==> src/rtl/aes_decrypt_ctrl.sv <==
// AES decryption round sequencer: steps the external round counter, selects the round key
// and datapath muxes for one block at a time, and flags illegal round-counter values.
module aes_decrypt_ctrl #(
  parameter int NR = 10
) (
  input  logic       Clk,
  input  logic       Rst,
  input  logic       start,
  output logic       in_ready,
  input  logic [3:0] round_cnt,
  output logic       cnt_en,
  output logic       cnt_clr_n,
  output logic       load_state,
  output logic       sel_mix,
  output logic [3:0] key_addr,
  output logic       out_valid,
  input  logic       out_ready,
  output logic       err
);

  typedef enum logic [2:0] {IDLE, INIT, ROUND, LAST, HOLD} state_t;

  localparam logic [3:0] NR_4     = 4'(NR);
  localparam logic [3:0] LAST_CNT = 4'(NR - 1);

  state_t state_reg;
  state_t state_next;
  logic   err_next;
  logic   round_bad;

  assign round_bad = (round_cnt == 4'd0) || (round_cnt >= NR_4);

  always_comb begin
    state_next = state_reg;
    err_next   = err;
    case (state_reg)
      IDLE: begin
        if (start) begin
          state_next = INIT;
          err_next   = 1'b0;
        end
      end
      INIT: state_next = ROUND;
      ROUND: begin
        if (round_cnt == LAST_CNT) begin
          state_next = LAST;
        end else if (round_bad) begin
          state_next = IDLE;
          err_next   = 1'b1;
        end
      end
      LAST: state_next = HOLD;
      HOLD: begin
        if (out_ready) state_next = IDLE;
      end
      default: state_next = IDLE;
    endcase
  end

  // Control outputs are registered by decoding the state being entered.
  always_ff @(posedge Clk) begin
    if (!Rst) begin
      state_reg  <= IDLE;
      err        <= 1'b0;
      in_ready   <= 1'b1;
      cnt_clr_n  <= 1'b0;
      cnt_en     <= 1'b0;
      load_state <= 1'b0;
      sel_mix    <= 1'b0;
      out_valid  <= 1'b0;
    end else begin
      state_reg  <= state_next;
      err        <= err_next;
      in_ready   <= (state_next == IDLE);
      cnt_clr_n  <= (state_next != IDLE);
      cnt_en     <= (state_next == INIT) || (state_next == ROUND);
      load_state <= (state_next == INIT);
      sel_mix    <= (state_next == ROUND);
      out_valid  <= (state_next == HOLD);
    end
  end

  // Decryption walks the key schedule backwards: NR at load, down to 0 in the last round.
  always_comb begin
    key_addr = 4'd0;
    case (state_reg)
      INIT:    key_addr = NR_4;
      ROUND:   key_addr = NR_4 - round_cnt;
      default: key_addr = 4'd0;
    endcase
  end

endmodule
==> config.mk <==
export PLATFORM = asap7
export DESIGN_NAME = aes_decrypt_ctrl
export DESIGN_NICKNAME = d
export VERILOG_FILES = /design/src/rtl/aes_decrypt_ctrl.sv
export SDC_FILE = /design/constraint.sdc
export NUM_CORES = 1
export LEC_CHECK = 0
export BUFFER_PORTS_ARGS = -buffer_cell BUFx2_ASAP7_75t_R
export CELL_PAD_IN_SITES_DETAIL_PLACEMENT = 0
export CELL_PAD_IN_SITES_GLOBAL_PLACEMENT = 1
export CORE_MARGIN = 0.5
export CORE_UTILIZATION = 37
export CORNER = TC
export CTS_CLUSTER_SIZE = 12
export DETAILED_ROUTE_END_ITERATION = 7
export GPL_TIMING_DRIVEN = 0
export PLACE_DENSITY = 0.8
export SLEW_MARGIN = 20
export SYNTH_ARGS = -nofsm -noshare
export SYNTH_HDL_FRONTEND = slang
export SYNTH_SLANG_ARGS = --single-unit
==> constraint.sdc <==
# times in ps, capacitances in fF
create_clock -name Clk -period 230 [get_ports Clk]
set_input_delay 69 -clock Clk [delete_from_list [all_inputs] [get_ports Clk]]
set_output_delay 69 -clock Clk [all_outputs]
set_load 1 [all_outputs]
After elaboration in Yosys (flattened, before gate mapping) --
Cells that the tools add are included.
Storage, ports and cells: output and inout port bits 11, logic and storage cells 39, input bits 8, bits in registers 10
Operators by class: $add $sub $neg 1, reduce and logical (&&, ||, !) cells 8, $lt $le $gt $ge 1, eq/ne operators 11, mux-type cells 10
Operators by type and width (count):
- $pmux 3 s5 | 1
- $mux 3 | 4
- $eq 3x2->1 const B | 3
- $pmux 4 s2 | 1
- $eq 3x1->1 const B | 2
- $eq 3x3->1 const B | 2
- $logic_not 3->1 | 2
- $ne 2x2->1 const B | 3
- $eq 4x4->1 const B | 1
- $ge 4x4->1 const B | 1
- $logic_not 4->1 | 1
- $reduce_and 4->1 | 1
- $sub 4x4->4 const A | 1
- $mux 1 | 3
- $reduce_bool 3->1 | 1
- $logic_or 1x1->1 | 2
- $pmux 1 s2 | 1
- $reduce_bool 2->1 | 1

Depth between registers and ports, before layout --
Gate-level depths: netlist (run 1).
depth after elaboration 7, depth in mapped cells 5, mapped depth without buffers 4

Least setup slack after synthesis (run 1) --
OpenSTA, ideal clock, no wires.
path type register to output, start register state_reg[1], end output port key_addr[2], buffers on the path 0, data required time 161.0 ps, stages on the path, launching flop included 4, slack 16.8 ps, data arrival time 144.2 ps, cell sequence DFFHQNx1 -> INVx1 -> AND3x1 -> AND2x2
On the way: longest elaborated chain between the ends 2, elaborated cells on any way between the ends 3, classes of those cells 2 x eq/ne; 1 x mux
Ends and longest elaborated chain:
- start, declared | line 26 | state_t state_reg;
- start signal, assigned | line 72 | state_reg <= state_next;
- $eq 3x2->1 or $eq 3x1->1 (tied branches) | line 86 | case (state_reg)
- $pmux 4 s2 * | line 86
- end, declared | line 15 | output logic [3:0] key_addr,
Mark *: on every way between the ends. The rest lies on a longest branch, timed or not.

Final worst setup path (run 1) --
start register state_reg[0], end output port key_addr[3]
Same word-level chain as after synthesis.

==> impl_metrics.py, run 1 <==
metrics = {
    "status": {
        "run_status": "finished, violations left",
        "violations": "setup timing",
    },
    "global_routing": {
        "groute.usage.overall": 0.06096,
        "grt_pass1_vias": 572,
        "grt_start_max_net_pins": 8,
        "grt_pass1_wl_um": 218,
        "grt_overflow_total": 0,
    },
    "floorplanning": {
        "rows": 16,
        "core_sq_um": 18.90,
        "dieArea_sq_um": 29.53,
        "die_x_um": 5.434,
        "start_util": 0.3850,
        "ios": 19,
        "die_y_um": 5.434,
    },
    "clock_network": {
        "clkSinkCount": 9,
        "cts_max_level": 1,
        "clkLatencyLatePin_ps": 39,
        "root_buffer": "BUFx2",
        "clock_path_buffers": 2,
        "path_clk_slew_ps": 18,
        "cts_tree": "done",
        "cts_hold_buf": 0,
        "cts_inserted_buffers": 3,
    },
    "final_layout": {
        "utilization": 0.5826,
        "multi_input_area_sq_um": 4.170,
        "num-fill-cells": 101,
        "largest_reg_flops": 2,
        "final_common_cell": "BUFx2",
        "drive_above_1_share": 0.6222,
        "syn2layout_area_growth_pct": 51.31,
        "seqCellArea_sq_um": 2.639,
        "mostFrequentLayoutCells": "BUFx2 (18), BUFx3 (15), INVx1 (10)",
        "instances_no_fill": 122,
        "final_nets": 99,
        "finalInstanceArea_sq_um": 11.01,
        "diodes": 0,
    },
    "timing": {
        "setup_tns_ps": -121.3,
        "hold_violations": 0,
        "worst_pin_slew_ps": 41.34,
        "fin_crit_ps": 265.3,
        "period_share": 1.153,
        "fmax_ghz": 3.770,
        "setup_viol": 4,
        "slew_violations": 0,
        "max_slew_margin": 0.8708,
        "whs_ps": 57.58,
        "clock_skew_ps": 2.093,
        "setup_ws_ps": -35.27,
        "rsz0062_at_grt": "true",
    },
    "synthesis": {
        "syn_area_per_cell_sq_um": 0.1254,
        "syn_inst": 58,
        "synth_comb_area_leader": "simple AND/OR/NAND/NOR gates",
        "netlist_area_sq_um": 7.275,
        "yosys.area_share.adder": 0,
        "synth.distinct_cells": 22,
        "synth_fp_nets": 66,
        "ys_seq_elements": 9,
        "synthXorXnorAreaFrac": 0.06613,
        "synth_compound_area_frac": 0.2184,
        "yosys_warnings": 1,
        "seq_area_frac_synth": 0.3607,
        "synth-simple-area-share": 0.2565,
    },
    "critical_path": {
        "path_max_fanout": 4,
        "setup.worst_path.start_class": "register",
        "cp.required_ps": 161,
        "worstPathArrival_ps": 196,
        "critical-path-max-stage-delay_ps": 66,
        "worstPathCellList": "INVx1 > AND3x4 > AO21x1 > BUFx3",
        "critPathCaptureType": "primary output",
        "critPathKind": "reg -> out",
        "cp_slowest_cell": "DFFHQNx1",
    },
    "pwr": {
        "max-vdd-ir-drop_v": 0.003190,
        "p_per_area_nw_per_um2": 10980,
        "leakagePower_nw": 10.83,
    },
    "routing": {
        "wl_per_cell_um": 1.049,
        "drc": 0,
        "postRouteAntennaNets": 0,
        "viasPerCell": 4.680,
        "routed_wl_um": 128,
        "vias": 571,
        "first_pass_iters": 2,
        "wl_m3_um": 65,
        "m4_length_um": 8,
        "wl_m2_um": 47,
        "drt-initial-drc-count": 2,
    },
    "placed_design": {
        "dp.cells": 108,
        "dpl.hpwl_um": 95,
        "gp_congestion": 0.4932,
        "io_buffers": 18,
        "placed_area_sq_um": 9.521,
    },
    "job": {
        "maxCapViolCount": 0,
    },
    "min_path": {
        "hp-class": "in -> reg",
    },
}
-- power breakdown --
part           switching [W]  leakage (nW)  internal (W)
sequential        0.00000163          2.07     0.0000509
combinational      0.0000142          8.49     0.0000207
clock              0.0000159         0.273     0.0000176
total              0.0000317          10.8     0.0000891
-- final cells by class --
type,count,area share
plain buffers,1,0.01325
clock buffers,4,0.02649
inverters,11,0.04503
multi-input cells,36,0.3788
flip-flops and latches,9,0.2397
well taps,32,0.08477
repair buffers,29,0.2119
-- critical path: cells and delay by family (launching register included) --
family,cells,cell delay [ps]
flip-flops,1,66
AND/OR/NAND/NOR,1,31
AO/OA/AOI/OAI,1,22
buffers and inverters,2,38
-- kinds of logic after synthesis --
group                  count (synthesis)
AO/OA/AOI/OAI                         13
XOR/XNOR                               3
buffers and inverters                 13
AND/OR/NAND/NOR                       20
flip-flops                             9
-- worst paths after layout --
| check | startpoint | end | slack [ps] | cells past startpoint |
|---|---|---|---|---|
| setup / recovery | state_reg[0]$_SDFF_PN0_ | key_addr[3] | -35 | 4 |
| hold / removal | Rst | out_valid$_SDFF_PN0_ | 58 | 2 |
| setup reg to reg | out_valid$_SDFF_PN0_ | cnt_clr_n$_SDFF_PN0_ | 10 | 5 |
| hold reg to reg | err$_SDFFE_PN0P_ | err$_SDFFE_PN0P_ | 69 | 2 |
-- per-layer routing --
layer / GRT usage / up-vias
M7: 0 / -
M6: 0 / 0
M5: 0.04056 / 2
M4: 0.007541 / 8
M3: 0.1283 / 30
M2: 0.1202 / 276
M1: - / 255
-- synth_stat cells --
cell | instances | area share
NAND2x1 | 2 | 0.024
BUFx6f | 1 | 0.020
AND3x1 | 2 | 0.024
DFFHQNx1 | 9 | 0.36
OR4x1 | 2 | 0.028
AO31x2 | 1 | 0.032
OA31x2 | 1 | 0.030
NOR2x1 | 1 | 0.012
AND2x2 | 7 | 0.084
AND4x1 | 2 | 0.028
AND4x2 | 1 | 0.016
OR3x1 | 1 | 0.012
OA21x2 | 1 | 0.014
BUFx3 | 1 | 0.012
AOI21x1 | 3 | 0.048
INVx1 | 11 | 0.066
AO21x1 | 5 | 0.060
OR2x2 | 1 | 0.012
XNOR2x2 | 3 | 0.066
AO22x2 | 1 | 0.020
OR4x2 | 1 | 0.016
AO21x2 | 1 | 0.014
-- stage by stage --
stage | power (W) | setup slack [ps]
after floorplan | 0.00007354 | 16.84
after global placement | 0.00008288 | -26.09
after detailed placement | 0.00008295 | -26.21
after CTS | 0.0001199 | -32.51
after global routing | 0.0001243 | -40.37
final | 0.0001209 | -35.27
-- timing repair --
| item | in CTS | in global routing |
|---|---|---|
| setup endpoints to repair | 5 | 5 |
| setup buffers | 9 | 2 |
| pin swaps | 1 | 0 |
| gates cloned | 0 | 0 |
| resized for setup | 8 | 2 |
No activity file was read; power rests on OpenSTA's default activity.
==> run 2: changes to the inputs <==
CORE_UTILIZATION = 33   (was 37)
PLACE_DENSITY = 0.76   (was 0.8)
clock period = 220 ps   (was 230 ps; I/O delays follow)
==> run 2 against run 1 <==
  * The run still ends with setup timing unresolved
  * Clock power rose by 5%
  * Largest power group unchanged
  * Design area fell by 1.1%
  * Wire length fell by 1.6%
  * Cell count rose by 0.82%
  * Critical endpoint is now key_addr[1]
  * First-iteration DRC count rose by 100%
  * Die area rose by 9.8%
  * Hold slack got worse by 1.0 ps
  * Power rose by 3.6%
==> impl_metrics.py, run 2 (synthesis gave the netlist of run 1 again) <==
metrics = {
    "final_layout": {
        "num-fill-cells": 127,
        "drive_above_1_share": 0.6292,
        "syn2layout_area_growth_pct": 49.71,
        "mostFrequentLayoutCells": "BUFx2 (18), BUFx3 (14), DFFHQNx1 (9)",
        "finalInstanceArea_sq_um": 10.89,
        "final_nets": 98,
        "largest_reg_flops": 2,
        "final_common_cell": "BUFx2",
        "diodes": 0,
    },
    "clock_network": {
        "cts_tree": "done",
        "clock_path_buffers": 2,
        "clkLatencyLatePin_ps": 39,
        "root_buffer": "BUFx2",
        "clkSinkCount": 9,
        "cts_inserted_buffers": 3,
        "path_clk_slew_ps": 18,
        "cts_max_level": 1,
    },
    "timing": {
        "slew_violations": 0,
        "whs_ps": 56.56,
        "fin_crit_ps": 264.0,
        "clock_skew_ps": 2.447,
        "period_share": 1.200,
        "worst_pin_slew_ps": 46.62,
        "hold_violations": 0,
        "setup_ws_ps": -44.05,
        "rsz0062_at_grt": "true",
        "setup_viol": 6,
        "max_slew_margin": 0.8543,
        "fmax_ghz": 3.787,
    },
    "critical_path": {
        "cp_slowest_cell": "DFFHQNx1",
        "cp.required_ps": 154,
        "critical_path.startpoint": "state_reg[1]$_SDFF_PN0_",
        "worstPathArrival_ps": 198,
        "critPathCaptureType": "primary output",
        "path_max_fanout": 4,
        "critPathKind": "reg -> out",
        "critical-path-max-stage-delay_ps": 60,
        "worstPathCellList": "BUFx3 > AND3x4 > AO21x1 > BUFx3",
        "crit_buf_inv": 2,
        "reg2reg_from": "state_reg[0]$_SDFF_PN0_",
        "path_common_cell": "BUFx3",
        "crit_family": "flip-flops",
        "setup.worst_path.start_class": "register",
    },
    "pwr": {
        "p_per_area_nw_per_um2": 11500,
        "max-vdd-ir-drop_v": 0.003412,
        "leakagePower_nw": 10.63,
    },
    "min_path": {
        "hp-class": "in -> reg",
        "hold_start": "Rst",
    },
    "routing": {
        "drt-initial-drc-count": 4,
        "drc": 0,
        "viasPerCell": 4.764,
        "first_pass_iters": 2,
        "vias": 586,
        "wl_per_cell_um": 1.024,
        "routed_wl_um": 126,
        "postRouteAntennaNets": 0,
    },
    "status": {
        "run_status": "finished, violations left",
        "violations": "setup timing",
    },
    "floorplanning": {
        "dieArea_sq_um": 32.43,
        "start_util": 0.3413,
        "ios": 19,
        "die_y_um": 5.695,
        "die_x_um": 5.695,
        "rows": 17,
        "core_sq_um": 21.32,
    },
    "placed_design": {
        "dpl.hpwl_um": 97,
        "gp_congestion": 0.4722,
        "placed_area_sq_um": 9.579,
        "io_buffers": 18,
    },
    "global_routing": {
        "grt_overflow_total": 0,
        "grt_pass1_wl_um": 209,
        "grt_pass1_vias": 540,
        "grt_start_max_net_pins": 8,
        "groute.usage.overall": 0.05589,
    },
    "job": {
        "maxCapViolCount": 0,
    },
}
-- run 2: cell count changes in the layout (fill, tap and decap cells not counted), sizes merged --
cell	before	now
BUF	34	33
-- run 2: per-layer routing --
layer	routed length, um	global-route usage	vias up
M7	0	0	-
M3	61	0.1128	37
M1	-	-	253
M6	0	0	0
M2	46	0.1124	288
M4	14	0.02422	8
M5	4	0.02496	0
-- run 2: repair_timing --
action | 4_1_cts | 5_1_grt
setup buffers | 8 | 2
hold buffers | 0 | 0
pin swaps | 2 | 0
resized for setup | 10 | 0
endpoints found under the setup margin | 5 | 6
-- run 2: cell type report --
| cell class | instances | area (sq um) | area share |
|---|---|---|---|
| plain buffers | 1 | 0.1458 | 0.01339 |
| flip-flops and latches | 9 | 2.624 | 0.2410 |
| inverters | 11 | 0.5249 | 0.04819 |
| clock buffers | 4 | 0.2916 | 0.02677 |
| repair buffers | 28 | 2.245 | 0.2062 |
| multi-input cells | 36 | 4.068 | 0.3735 |
| well taps | 34 | 0.9914 | 0.09103 |
-- run 2: power breakdown --
part / internal [W] / leakage, nW / switching (W)
clock: 0.0000184 / 0.273 / 0.0000168
sequential: 0.0000532 / 2.02 / 0.00000174
combinational: 0.0000206 / 8.34 / 0.0000145
total: 0.0000921 / 10.6 / 0.0000331
-- run 2: path summary, 6_finish.rpt --
kind,end,slack [ps],depth (start not counted)
worst min-delay path,state_reg[0]$_SDFF_PN0_,57,2
worst max-delay path,key_addr[1],-44,4
worst max register to register,cnt_clr_n$_SDFF_PN0_,-1,5
worst min register to register,err$_SDFFE_PN0P_,69,2
-- run 2: stage by stage --
stage          setup WS [ps]  total power, W  instances    util  TNS [ps]
4_1_cts               -41.28       0.0001243        121  0.5027    -159.2
2_1_floorplan          9.835      0.00007688         58       -         0
3_5_place_dp          -30.46      0.00008685        110  0.4494    -97.17
5_1_grt               -48.76       0.0001287        123  0.5109    -195.2
3_3_place_gp          -30.29      0.00008671        110  0.4494    -98.01
6_report              -44.05       0.0001252        123  0.5109    -163.2
